`config.mk`:
```
export PLATFORM = asap7
export DESIGN_NAME = med_dose_scheduler
export DESIGN_NICKNAME = d
export VERILOG_FILES = /design/src/rtl/med_dose_scheduler.sv
export SDC_FILE = /design/constraint.sdc
export NUM_CORES = 1
export LEC_CHECK = 0
export ABC_AREA = 1
export BUFFER_PORTS_ARGS = -buffer_cell BUFx4_ASAP7_75t_R
export CAP_MARGIN = 40
export CORE_ASPECT_RATIO = 0.6
export CORE_UTILIZATION = 35
export CORNER = BC
export DETAILED_ROUTE_END_ITERATION = 10
export PLACE_DENSITY_LB_ADDON = 0.12
export SYNTH_ARGS = -nofsm -noshare
export SYNTH_HDL_FRONTEND = slang
export SYNTH_SLANG_ARGS = --single-unit
```
`constraint.sdc`:
```
# times in ps, capacitances in fF
create_clock -name Clk -period 370 [get_ports Clk]
set_clock_uncertainty 5 [all_clocks]
set_input_delay 74 -clock Clk [delete_from_list [all_inputs] [get_ports Clk]]
set_output_delay 74 -clock Clk [all_outputs]
set_load 2 [all_outputs]
```
`src/rtl/med_dose_scheduler.sv`:
```
// Multi-channel medicine dose scheduler: per-channel period countdown, due flags,
// saturating missed-dose counters and passcode-gated configuration/acknowledge.
module med_dose_scheduler #(
    parameter int NUM_CH   = 4,
    parameter int CNT_W    = 4,
    parameter int MISS_W   = 3,
    parameter int TICK_DIV = 50_000_000,
    localparam int CH_W    = $clog2(NUM_CH)
) (
    input  logic              Clk,
    input  logic              Rst,
    input  logic              T_Mode,
    input  logic              Unlock,
    input  logic              Cfg_We,
    input  logic [CH_W-1:0]   Cfg_Ch,
    input  logic [CNT_W-1:0]  Cfg_Period,
    input  logic              Ack,
    input  logic [CH_W-1:0]   Ack_Ch,
    input  logic [CH_W-1:0]   Sel_Ch,
    output logic [NUM_CH-1:0] Due,
    output logic [NUM_CH-1:0] Active,
    output logic              Any_Due,
    output logic [CNT_W-1:0]  Sel_TimeRem,
    output logic [MISS_W-1:0] Sel_Miss,
    output logic              Ack_Reject
);

    localparam int PS_W = $clog2(TICK_DIV);
    localparam logic [PS_W-1:0] PS_LAST = PS_W'(TICK_DIV - 1);

    logic [PS_W-1:0]   prescaler;
    logic              tick;
    logic [CNT_W-1:0]  period [NUM_CH];
    logic [CNT_W-1:0]  rem    [NUM_CH];
    logic [MISS_W-1:0] miss   [NUM_CH];
    logic [NUM_CH-1:0] due_q;
    logic [NUM_CH-1:0] active_q;
    logic              ack_reject_q;
    logic [NUM_CH-1:0] cfg_hit;
    logic [NUM_CH-1:0] ack_hit;

    // The prescaler free-runs even in test mode, so leaving test mode keeps its phase.
    always_ff @(posedge Clk) begin
        if (Rst) begin
            prescaler <= '0;
        end else if (prescaler == PS_LAST) begin
            prescaler <= '0;
        end else begin
            prescaler <= prescaler + PS_W'(1);
        end
    end

    assign tick = T_Mode || (prescaler == PS_LAST);

    // Out-of-range channel numbers match no channel, so they are ignored or refused.
    always_comb begin
        cfg_hit = '0;
        ack_hit = '0;
        for (int i = 0; i < NUM_CH; i++) begin
            cfg_hit[i] = Cfg_We && Unlock && (Cfg_Ch == CH_W'(i));
            ack_hit[i] = Ack && Unlock && (Ack_Ch == CH_W'(i)) && due_q[i];
        end
    end

    always_ff @(posedge Clk) begin
        if (Rst) begin
            for (int i = 0; i < NUM_CH; i++) begin
                period[i] <= '0;
                rem[i]    <= '0;
                miss[i]   <= '0;
            end
            due_q        <= '0;
            active_q     <= '0;
            ack_reject_q <= 1'b0;
        end else begin
            ack_reject_q <= Ack && !(|ack_hit);
            for (int i = 0; i < NUM_CH; i++) begin
                if (cfg_hit[i]) begin
                    period[i]   <= Cfg_Period;
                    rem[i]      <= Cfg_Period;
                    due_q[i]    <= 1'b0;
                    miss[i]     <= '0;
                    active_q[i] <= (Cfg_Period != '0);
                end else if (period[i] == '0) begin
                    rem[i]   <= '0;
                    due_q[i] <= 1'b0;
                    miss[i]  <= '0;
                end else if (tick && rem[i] <= CNT_W'(1)) begin
                    // An ack landing on the expiry tick retires the old dose, so it is not a miss.
                    rem[i]   <= period[i];
                    due_q[i] <= 1'b1;
                    if (due_q[i] && !ack_hit[i] && miss[i] != '1) begin
                        miss[i] <= miss[i] + MISS_W'(1);
                    end
                end else begin
                    if (tick) begin
                        rem[i] <= rem[i] - CNT_W'(1);
                    end
                    if (ack_hit[i]) begin
                        due_q[i] <= 1'b0;
                    end
                end
            end
        end
    end

    always_comb begin
        Sel_TimeRem = '0;
        Sel_Miss    = '0;
        for (int i = 0; i < NUM_CH; i++) begin
            if (Sel_Ch == CH_W'(i)) begin
                Sel_TimeRem = rem[i];
                Sel_Miss    = miss[i];
            end
        end
    end

    assign Due        = due_q;
    assign Active     = active_q;
    assign Any_Due    = |due_q;
    assign Ack_Reject = ack_reject_q;

endmodule

```
Word-level counts from Yosys, hierarchy flattened
Memories as Yosys holds them, arrays and structs flattened.
Cells that the tools add are included.
Storage, ports and cells
  flip-flop bits (word level): 35
  bits in writable memories: 44
  input bits: 16
  word-level logic and storage cells: 267
  memories kept: 3
Memory list
  period: words 4, width 4, rd ports 4, clocked after memory_dff 0, wr ports 4, line 33  | logic [CNT_W-1:0] period [NUM_CH];
  rem: words 4, width 4, rd ports 4, clocked after memory_dff 0, wr ports 4, line 34  | logic [CNT_W-1:0] rem [NUM_CH];
  miss: words 4, width 3, rd ports 4, clocked after memory_dff 0, wr ports 4, line 35  | logic [MISS_W-1:0] miss [NUM_CH];
Operators by class
  add/sub/neg operators: 9
  $lt $le $gt $ge: 4
  equality and inequality tests: 14
  muxes and demuxes: 143
  bitwise gates (word level): 32
  reduce and logical (&&, ||, !) cells: 52
Operators with widths (number)
  1-bit two-way mux: 103
  4-bit two-way mux: 24
  3-bit two-way mux: 16
  1-bit bitwise OR: 32
  1-bit logical AND: 27
  26-bit by 1-bit adder with 26-bit output, second input constant: 1
  26-bit equality test, second input constant: 1
  4-bit by 1-bit less-or-equal comparator with 1-bit output, second input constant: 4
  4-bit zero test: 4
  4-bit by 1-bit subtractor with 4-bit output, second input constant: 4
  3-bit by 1-bit adder with 3-bit output, second input constant: 4
  2-bit equality test, second input constant: 6
  3-bit != test, second input constant: 4
  3-bit OR reduction: 4
  2-bit nonzero test: 4
  4-bit OR reduction: 2
  2-bit by 1-bit equality test with 1-bit output, second input constant: 3
  2-bit zero test: 3
  1-bit zero test: 5
  4-bit nonzero test: 1
  2-bit OR reduction: 1
  1-bit logical OR: 1

Longest topological paths before layout
Gate-level depths: netlist (run 1).
  word-level depth: 13
  gate-level depth with buffers: 12
  mapped depth without buffers: 12

Worst setup path after synthesis (run 1)
No wires, ideal clock.
  path kind: in2out
  start point: input Sel_Ch[1]
  end point: output Sel_TimeRem[0]
  arrival: 177.1 ps
  data required time: 291.0 ps
  setup slack: 113.9 ps
  stages: 5
  path buffers: 1
  cell sequence: BUFx2 > AND2x2 > INVx1 > OA21x2 > AOI22x1
Between the ends
  longest elaborated chain between the ends: 5
  elaborated cells on any way between the ends: 8
  those cells by class: eq/ne (3); mux (4); reduce/logical (1)
RTL lines
  start: declaration: line 19  | input logic [CH_W-1:0] Sel_Ch,
  2-bit zero test: line 111  | if (Sel_Ch == CH_W'(i)) begin
  4-bit two-way mux (3 in series): line 111
  4-bit two-way mux *: line 111
  end: declaration: line 23  | output logic [CNT_W-1:0] Sel_TimeRem,
Every way passes the cells marked *; elsewhere a longest branch is shown, timed or not.

Final worst setup path (run 1)
Ends and elaborated chain as after synthesis.

==> run summary, run 1 <==
post-synthesis sequential area ratio - 0.326
clk sinks - 79
most used cell, CP - BUFx4
pre-CTS WS - 74.0 ps
die area - 264 um^2
hold path start - miss[3][2]
DR WL M3 - 563 um
Worst Hold Class - flip-flop to flip-flop
Unique masters post-synth - 36
Setup WS post-layout - 81.4 ps
global route overflow - 0
Mapped Area - 70.6 um^2
DR vias/cell - 7.09
htree depth - 3
CP Capture Type - output pin
Crit Path Max Fanout - 10
Startpoint Class - primary input
post-synthesis cell count - 591
Hold Fails Final Rpt - 0
Worst EP arrival - 210 ps
Final GP Congestion - 0.576
DPL Wire Length - 1220 um
max-cap viol count - 0
DR WL M4 - 122 um
overall global routing resource usage - 0.0724
final slew viol count - 0
diode count - 0
FF+latch count, synth - 79
reg2reg end - miss[0][0]
# port buffers - 32
Peak VDD IR - 3.69 mV
first-pass GRT wire length - 2370 um
WHS Endpoint - miss[3][2]
Synth Warn # - 1
fraction of layout cells with a size suffix above 1 - 0.195
most common cell after layout, fill and taps aside - INVx1
Post-CTS Setup Inserts - 0
setup_tns - 0 ps
Tightest Pin Transition - 73.6 ps
most frequent cells in the layout - INVx1 (103), NAND2x1 (83), DFFHQNx1 (79)
synthesis-to-layout area growth - 10.8%
Clock Pin Slew Worst Setup and Hold Paths - 20 ps
vias in the first global route - 4,499
WL per Instance - 2.13 um
Post-Syn Nets - 607
top sig layer - M5
DR pass1 iterations - 3
First DRT Iteration DRCs - 93
largest net degree at the start of global routing - 21
final setup fails - 0
CP max stage cell - AND2x2
Starting Density - 0.357
Ports - 33
Post-DRT Antenna Nets - 0
clock buffer depth - 2
max incr delay on CP - 30 ps
Fin Hold WS - 31.8 ps
DIE WIDTH - 20.3 um
Remaining DRCs - 0
RSZ-0062 raised after global routing - false
period utilization - 0.780
hold depth - 1
fin nets - 642
Req. time, crit path - 291 ps
syn avg cell area - 0.119 um^2
CTS Buf Count - 9
PostCTS Resize Cnt - 0
DRT M2 WL - 807 um
Setup CP Type - primary input to output pin
r2r setup slk - 105 ps
Reg-to-Reg Start - prescaler[24]
FF-to-FF path depth - 11
CP Cell Sequence - BUFx4 -> AND2x2 -> INVx1 -> OA21x2 -> AOI22x1 -> BUFx4
drt total wl - 1510 um
Std-Cell Rows - 40
fmax - 3.46 GHz
Chip Height - 13 um
status - complete, no violations
CTS tree - built
Leak Pwr - 47.1 nW
min Tclk post-route - 289 ps
pwr/cell area - 9280 mW/mm^2
slew margin rel. - 0.770
# hold bufs at CTS - 0
CTS Root Cell - BUFx4
clock latency on the worst-skew pair - 51 ps
core area - 198 um^2
via count - 5,038
## cell usage after synthesis
library cell / n / area, um^2
OR3x1: 4 / 0.350
NOR2x1: 49 / 4.29
AND4x1: 6 / 0.612
OR2x2: 2 / 0.175
NAND3x1: 9 / 1.44
NAND3x2: 2 / 0.583
AOI211x1: 1 / 0.175
NAND2x2: 6 / 0.875
OAI22x1: 2 / 0.292
INVx2: 4 / 0.233
NOR3x2: 1 / 0.292
OA22x2: 3 / 0.437
OR3x2: 1 / 0.102
AO21x1: 24 / 2.10
NOR2x2: 9 / 1.31
AND3x1: 40 / 3.50
OR4x1: 10 / 1.02
OAI21x1: 35 / 4.08
NOR3x1: 1 / 0.160
AND2x2: 20 / 1.75
BUFx3: 3 / 0.262
BUFx2: 6 / 0.437
OA21x2: 10 / 1.02
AND5x1: 1 / 0.117
AOI21x1: 25 / 2.92
NAND2x1: 83 / 7.26
XNOR2x2: 6 / 0.962
AOI22x1: 12 / 1.75
DFFHQNx1: 79 / 23.0
AO22x1: 18 / 2.36
AND4x2: 1 / 0.117
INVx1: 103 / 4.51
INVx4: 1 / 0.0875
BUFx6f: 1 / 0.146
XOR2x2: 7 / 1.12
OR5x1: 6 / 0.700
## layout make-up
type                    instances  area [um^2]
clock buffers                  11         1.79
clock inverters                 5        0.904
fillers                       985          119
inverters                     108         4.83
multi-input cells             394         41.9
flip-flops and latches         79         23.0
well taps                      80         2.33
repair buffers                 34         3.44
## power by group
part | total [mW] | switching, mW | internal (mW) | leakage (nW)
registers | 0.341 | 0.00970 | 0.331 | 13.0
logic | 0.111 | 0.0638 | 0.0467 | 32.2
clock network | 0.275 | 0.135 | 0.140 | 1.98
## through the flow
step / util / area [um^2] / power (mW) / cells
floorplan: - / 70.6 / 0.438 / 591
global placement: 0.382 / 75.5 / 0.464 / 695
detailed placement: 0.382 / 75.5 / 0.464 / 695
CTS: 0.396 / 78.2 / 0.731 / 711
global route: 0.396 / 78.2 / 0.747 / 711
finish: 0.396 / 78.2 / 0.726 / 711
## per-layer routing
metal / vias up / track usage
M2: 2770 / 0.210
M6: 0 / 0
M3: 236 / 0.107
M4: 26 / 0.0269
M5: 0 / 0.0124
M7: - / 0
M1: 2006 / -
## sequential cells by signal, summed over array words and instances, names as in the netlist
register    cells
Ack_Reject      1
Active          4
Due             4
miss           12
period         16
prescaler      26
rem            16
## logic make-up after synthesis
kind of cell | synth area share
AOI/OAI and AO/OA | 0.214
buffers and inverters | 0.0804
xor gates and xnor gates | 0.0295
and+or+nand+nor | 0.349
DFF | 0.326
## worst max-delay path by stage
stage / start / endpoint / slack [ps] / cells after the start
5_1_grt: Sel_Ch[1] / Sel_TimeRem[0] / 77 / 6
2_1_floorplan: Sel_Ch[1] / Sel_TimeRem[0] / 114 / 5
3_3_place_gp: Cfg_Ch[0] / miss[0][0] / 79 / 11
6_report: Sel_Ch[1] / Sel_TimeRem[0] / 81 / 6
4_1_cts: Sel_Ch[1] / Sel_TimeRem[0] / 84 / 6
3_5_place_dp: Cfg_Ch[1] / miss[1][0] / 74 / 11
## critical path, delay by kind of cell
| kind | cells | cell delay (ps) |
|---|---|---|
| buf+inv | 3 | 68 |
| simple gates | 1 | 30 |
| compound gates | 2 | 31 |
(Power assumes the default switching activity.)
==> inputs of run 2 (changes only) <==
- ABC_AREA: 1 -> 0
- clock period: 370 -> 240 ps (I/O delays scaled with it)
==> run 2 against run 1 <==
Worst hold slack worse by 20 ps. Combinational power is 28% higher. Wire length shrank 7.7%. Global-route usage increased by 0.066 points. Sequential cell count is the same. Clock power grew 32%. Sequential power increased by 52%. Area after synthesis down 12%. Setup slack lost 75 ps. Cell count decreased by 10%. Count of clock-buffer cells in the layout increased by 3.
==> run summary, run 2 <==
status - complete, no violations
leading area contributor after synthesis - DFFHQNx1
core area - 176 um^2 (-11%)
clock share of power - 0.355 (-0.024)
final setup fails - 0 (unchanged)
Post-DRT Antenna Nets - 0 (unchanged)
adder-cell area share of the yosys netlist - 0 (unchanged)
Reg-to-Reg Start - prescaler[4]
pwr/cell area - 14,400 mW/mm^2 (+55%)
Synth Warn # - 1 (unchanged)
drt total wl - 1400 um (-7.7%)
footprint of the multi-input gates - 35.0 um^2 (-16%)
First DRT Iteration DRCs - 92 (-1.1%)
CTS Root Cell - BUFx4
Unique masters post-synth - 33 (-8.3%)
diode count - 0 (unchanged)
Primary FF master, synth - DFFHQNx1
fin nets - 575 (-10%)
fraction of layout cells with a size suffix above 1 - 0.265 (+0.0697)
Startpoint Class - flip-flop
FF/Latch Area - 23.0 um^2 (unchanged)
Worst EP arrival - 266 ps (+56 ps)
pre-CTS WS - 7.22 ps (-66.7 ps)
max-cap viol count - 0 (unchanged)
Core Util, Final - 0.403 (+0.00735)
FF+latch count, synth - 79 (unchanged)
register share of total power - 0.507 (+0.038)
global route overflow - 0 (unchanged)
post-synthesis cell count - 508 (-14%)
largest net degree at the start of global routing - 29 (+38%)
CTS Buf Count - 9 (unchanged)
vias in the first global route - 4,125 (-8.3%)
via count - 4,728 (-6.2%)
CP Capture Point - rem[2][2]
Crit Path Max Fanout - 7 (-3)
htree depth - 3 (unchanged)
DPL Wire Length - 1080 um (-11%)
Post-CTS Setup Inserts - 0 (unchanged)
Starting Density - 0.354 (-0.00299)
Ports - 33 (unchanged)
Chip Height - 12.3 um (-5.1%)
Tightest Pin Transition - 67.7 ps (-5.89 ps)
Worst Hold Class - primary input to flip-flop
Setup WS post-layout - 6.56 ps (-74.8 ps)
post-synth top area share - 0.369 (+0.0430)
net switching power - 0.259 mW (+25%)
clock buffer depth - 2 (unchanged)
CP Capture Type - flip-flop
most frequent cells in the layout - DFFHQNx1 (79), INVx1 (64), AND3x1 (48)
XOR/XNOR Fraction of Synth Area - 0.0257 (-0.00383)
# port buffers - 32 (unchanged)
final slew viol count - 0 (unchanged)
Remaining DRCs - 0 (unchanged)
fmax - 4.28 GHz
Comb power frac - 0.139 (-0.013)
overall power - 1.02 mW (+41%)
Synth top cells by count - DFFHQNx1 (79), INVx1 (64), AND3x1 (48)
slew margin rel. - 0.788 (+0.0184)
Std-Cell Rows - 38 (-5.0%)
period utilization - 0.973
Int Pwr - 0.762 mW (+47%)
top post-synthesis cells by area - DFFHQNx1 (37%), AND3x1 (6.7%), AO21x1 (5.8%)
die area - 237 um^2 (-10%)
synthesis-to-layout area growth - 13.8%
post-synthesis simple-gate area fraction - 0.311 (-0.0386)
Most flops, register - prescaler
DIE WIDTH - 19.2 um (-5.4%)
clock latency on the worst-skew pair - 49 ps (-2 ps)
Async SR Flop Fraction - 0 (unchanged)
first-pass GRT wire length - 2150 um (-9.3%)
Compound-Gate Fraction of Synth Area - 0.224 (+0.00999)
sw frac - 0.254 (-0.0328)
post-synthesis sequential area ratio - 0.369 (+0.0430)
overall global routing resource usage - 0.0731 (+0.000661)
DR pass1 iterations - 4 (+1)
most common cell in the synthesized netlist - DFFHQNx1
Clock Pin Slew Worst Setup and Hold Paths - 18 ps (about the same)
syn avg cell area - 0.123 um^2 (+2.8%)
CTS tree - built
most common cell after layout, fill and taps aside - DFFHQNx1
Peak VDD IR - 4.23 mV (+15%)
fillers - 876 (-11%)
Req. time, crit path - 272 ps (-19 ps)
Largest regs - prescaler x26, period x16, rem x16
Setup CP Type - flip-flop to flip-flop
Mapped Area - 62.4 um^2 (-12%)
crit path from - prescaler[4]
r2r setup slk - 7 ps (-99 ps)
Leak Pwr - 46.8 nW (-0.71%)
Post-Syn Nets - 524 (-14%)
FF-to-FF path depth - 6 (-5)
WL per Instance - 2.19 um (+2.7%)
max FFs per register - 26 (unchanged)
main combinational cell family by area after synthesis - simple AND/OR/NAND/NOR gates
DR vias/cell - 7.40 (+4.4%)
Final GP Congestion - 0.564 (-2.0%)
reg2reg end - rem[2][2]
clk sinks - 79 (unchanged)
min Tclk post-route - 233 ps
Hold Fails Final Rpt - 0 (unchanged)
-- run 2: cell count changes in the layout (fill, tap and decap cells not counted), sizes merged, moves of 10 or more --
| cell | change |
|---|---|
| AO32 | +15 |
| AOI21 | -21 |
| INV | -46 |
| OR3 | +23 |
| NAND2 | -50 |
| AO21 | +17 |
| OA211 | +12 |
| BUF | +30 |
| OAI21 | -17 |
| AOI22 | -12 |
| AND4 | +10 |
| NOR2 | -38 |
-- run 2: worst max-delay path, stage by stage (launching register included) --
cell and delay [ps]:
DFFHQNx1 41, OR5x1 43, OR3x2 34, OA31x2 26
OR3x1 32, OA211x2 28, AOI221x1 12
-- run 2: cell families after synthesis --
| family | after synthesis |
|---|---|
| AND/OR/NAND/NOR | 211 |
| AO/OA/AOI/OAI | 123 |
| buffers and inverters | 85 |
| flip-flops | 79 |
| XOR/XNOR | 10 |
-- run 2: per-layer routing --
layer | share of wire | track usage | vias up | wire length (um)
M1 | - | - | 1892 | -
M2 | 0.51 | 0.216 | 2533 | 716
M3 | 0.36 | 0.105 | 281 | 503
M4 | 0.11 | 0.0271 | 22 | 156
M5 | 0.016 | 0.0134 | 0 | 22
M6 | 0 | 0 | 0 | 0
M7 | 0 | 0 | - | 0
-- run 2: worst min path at each step --
| stage | start | to | slack [ps] | cells after the start |
|---|---|---|---|---|
| global placement | period[3][0] | period[3][0] | 32 | 1 |
| finish | Rst | rem[2][1] | 12 | 2 |
| detailed placement | period[3][0] | period[3][0] | 33 | 1 |
| CTS | Ack | Ack_Reject | 10 | 2 |
| global route | Ack | Ack_Reject | 9 | 2 |
| floorplan | period[0][3] | period[0][3] | 30 | 1 |
-- run 2: repair_timing --
item | CTS | global route
gates resized for setup | 0 | 1
hold buffers | 0 | 0
setup endpoints to repair | 0 | 1
-- run 2: power groups by stage --
stage	clock network (mW)	registers, mW	logic (mW)
after floorplan	0	0.535	0.103
after global placement	0	0.537	0.141
after detailed placement	0	0.536	0.141
after CTS	0.369	0.518	0.142
after global routing	0.385	0.518	0.148
final	0.362	0.518	0.142
-- run 2: layout make-up --
class,count,share of cell area
multi-input combinational,344,0.493
clock buffer,14,0.0257
sequential,79,0.325
clock inverter,1,0.00103
tap,76,0.0312
inverter,64,0.0394
timing repair buffer,61,0.0850
-- run 2: metrics by stage --
stage | cells | area (um^2) | hold WS [ps] | TNS (ps)
after global placement | 624 | 69.1 | 32.3 | 0
after floorplan | 508 | 62.4 | 30.4 | -32.1
after CTS | 639 | 71.0 | 10.3 | 0
final | 639 | 71.0 | 12.2 | 0
after global routing | 639 | 71.0 | 8.66 | -0.163
after detailed placement | 624 | 69.1 | 32.6 | 0
==> inputs of run 3 (changes only) <==
- GPL_TIMING_DRIVEN: default -> 0
- clock period: 240 -> 210 ps (I/O delays scaled with it)
==> run 3 against run 2 <==
Setup slack worse by 32 ps. Power up 22%. The run now ends with negative setup slack unresolved. Count of clock-buffer cells in the layout down 1. Clock power up 27%. Combinational power up 39%. Sequential share of layout area down 2.8 points. Largest power group unchanged. Worst hold slack worse by 7.3 ps. Utilization up 4.1 points. Die area unchanged.
==> run summary, run 3 (synthesis results as in run 2) <==
clk sinks - 79 (unchanged)
fraction of layout cells with a size suffix above 1 - 0.367 (+0.103)
# port buffers - 28 (-13%)
Chip Height - 12.3 um (unchanged)
global route overflow - 0 (unchanged)
Post-DRT Antenna Nets - 0 (unchanged)
Final GP Congestion - 0.540 (-4.4%)
Placed Cells incl. Taps - 612 (-1.9%)
max incr delay on CP - 43 ps (about the same)
Reg-to-Reg Start - prescaler[4]
Std-Cell Rows - 38 (unchanged)
max-cap viol count - 0 (unchanged)
Startpoint Class - flip-flop
vias in the first global route - 4,466 (+8.3%)
Most flops, register - prescaler
die area - 237 um^2 (unchanged)
Setup CP Type - flip-flop to flip-flop
Worst EP arrival - 268 ps (+2 ps)
htree depth - 3 (unchanged)
slew margin rel. - 0.805 (+0.0170)
Tightest Pin Transition - 62.3 ps (-5.44 ps)
status - finished, violations left
DR pass1 iterations - 3 (-1)
most used cell, CP - OR3x2
Clock Pin Slew Worst Setup and Hold Paths - 19 ps (about the same)
Largest regs - prescaler x26, period x16, rem x16
DIE WIDTH - 19.2 um (unchanged)
min Tclk post-route - 236 ps (+2.33 ps)
first-pass GRT wire length - 2280 um (+6.3%)
synthesis-to-layout area growth - 25.3%
Hold Fails Final Rpt - 0 (unchanged)
setup_tns - -646 ps (-646 ps)
Worst Hold Class - primary input to flip-flop
Crit Path Max Fanout - 6 (-1)
Core Util, Final - 0.444 (+0.0407)
Setup WS post-layout - -25.8 ps (-32.3 ps)
Starting Density - 0.354 (unchanged)
largest net degree at the start of global routing - 14 (-52%)
overall power - 1.24 mW (+22%)
Cell Area, Placed - 68.8 um^2 (-0.46%)
fmax - 4.24 GHz (-0.99%)
period utilization - 1.12 (+0.150)
clock latency on the worst-skew pair - 50 ps (about the same)
most common cell after layout, fill and taps aside - DFFHQNx1
DR vias/cell - 7.30 (-1.3%)
CP Cell Sequence - OR5x1 -> BUFx6f -> OR3x2 -> OA31x2 -> OR3x2 -> OA211x2 -> AOI221x1
DPL Wire Length - 1070 um (-0.95%)
Req. time, crit path - 242 ps (-30 ps)
Cell Count, Final, Fillers Out - 686 (+7.4%)
Ports - 33 (unchanged)
final setup fails - 49 (+49)
core area - 176 um^2 (unchanged)
crit path from - prescaler[4]
CP max stage cell - OR5x1
pwr/cell area - 15,900 mW/mm^2 (+11%)
CTS tree - built
CTS Buf Count - 9 (unchanged)
hold path start - Ack
violations in the final reports - negative setup slack
First DRT Iteration DRCs - 108 (+17%)
RSZ-0062 raised after global routing - true
drt total wl - 1520 um (+8.4%)
Leak Pwr - 55.7 nW (+19%)
final slew viol count - 0 (unchanged)
overall global routing resource usage - 0.0779 (+0.00479)
# hold bufs at CTS - 0 (unchanged)
most frequent cells in the layout - DFFHQNx1 (72), INVx1 (56), BUFx3 (54)
clock buffer depth - 2 (unchanged)
CTS Root Cell - BUFx4
diode count - 0 (unchanged)
Peak VDD IR - 4.26 mV (+0.65%)
WL per Instance - 2.21 um (+0.94%)
fin nets - 621 (+8.0%)
max FFs per register - 26 (unchanged)
Remaining DRCs - 0 (unchanged)
Finished Cell Area - 78.2 um^2 (+10%)
CP Capture Type - flip-flop
via count - 5,009 (+5.9%)
run 3: area by class of cell:
type / count / area, um^2
timing repair buffer: 89 / 9.17
buffer: 18 / 2.04
fill: 860 / 98.0
tap: 76 / 2.22
sequential: 79 / 23.1
clock inverter: 3 / 0.219
clock buffer: 13 / 1.94
multi-input combinational: 344 / 36.5
inverter: 64 / 2.92
run 3: final timing paths:
kind / to / slack [ps] / depth (start not counted)
min: Ack_Reject / 5 / 2
max reg2reg: rem[2][1] / -26 / 7
min reg2reg: period[0][3] / 33 / 1
max: rem[2][1] / -26 / 7
run 3: repair_timing:
| item | in CTS | in global routing |
|---|---|---|
| setup buffers | 36 | 22 |
| pin swaps | 22 | 49 |
| endpoints found under the setup margin | 58 | 59 |
| resized for setup | 30 | 29 |
| cloned | 2 | 2 |
run 3: routing by layer:
layer / wire length (um) / vias to the layer above / track usage
M6: 0 / 0 / 0
M4: 114 / 45 / 0.0294
M3: 628 / 258 / 0.129
M7: 0 / - / 0
M1: - / 1984 / -
M2: 729 / 2722 / 0.203
M5: 43 / 0 / 0.0223
run 3: metrics by stage:
stage	hold slack, ps	setup slack [ps]
3_5_place_dp	32.6	-60.5
2_1_floorplan	30.4	-48.6
5_1_grt	1.82	-28.6
3_3_place_gp	32.1	-58.8
6_report	4.90	-25.8
4_1_cts	2.49	-34.1
run 3: where the power goes:
part,total (mW),switching (mW),internal [mW]
clock network,0.460,0.212,0.248
registers,0.588,0.00837,0.579
logic,0.197,0.0977,0.0997
run 3: worst max-delay path: cells and delay by family (launching register included):
family | cells | cell delay, ps
flip-flops | 1 | 41
AND/OR/NAND/NOR | 3 | 98
AO/OA/AOI/OAI | 3 | 58
buffers and inverters | 1 | 20
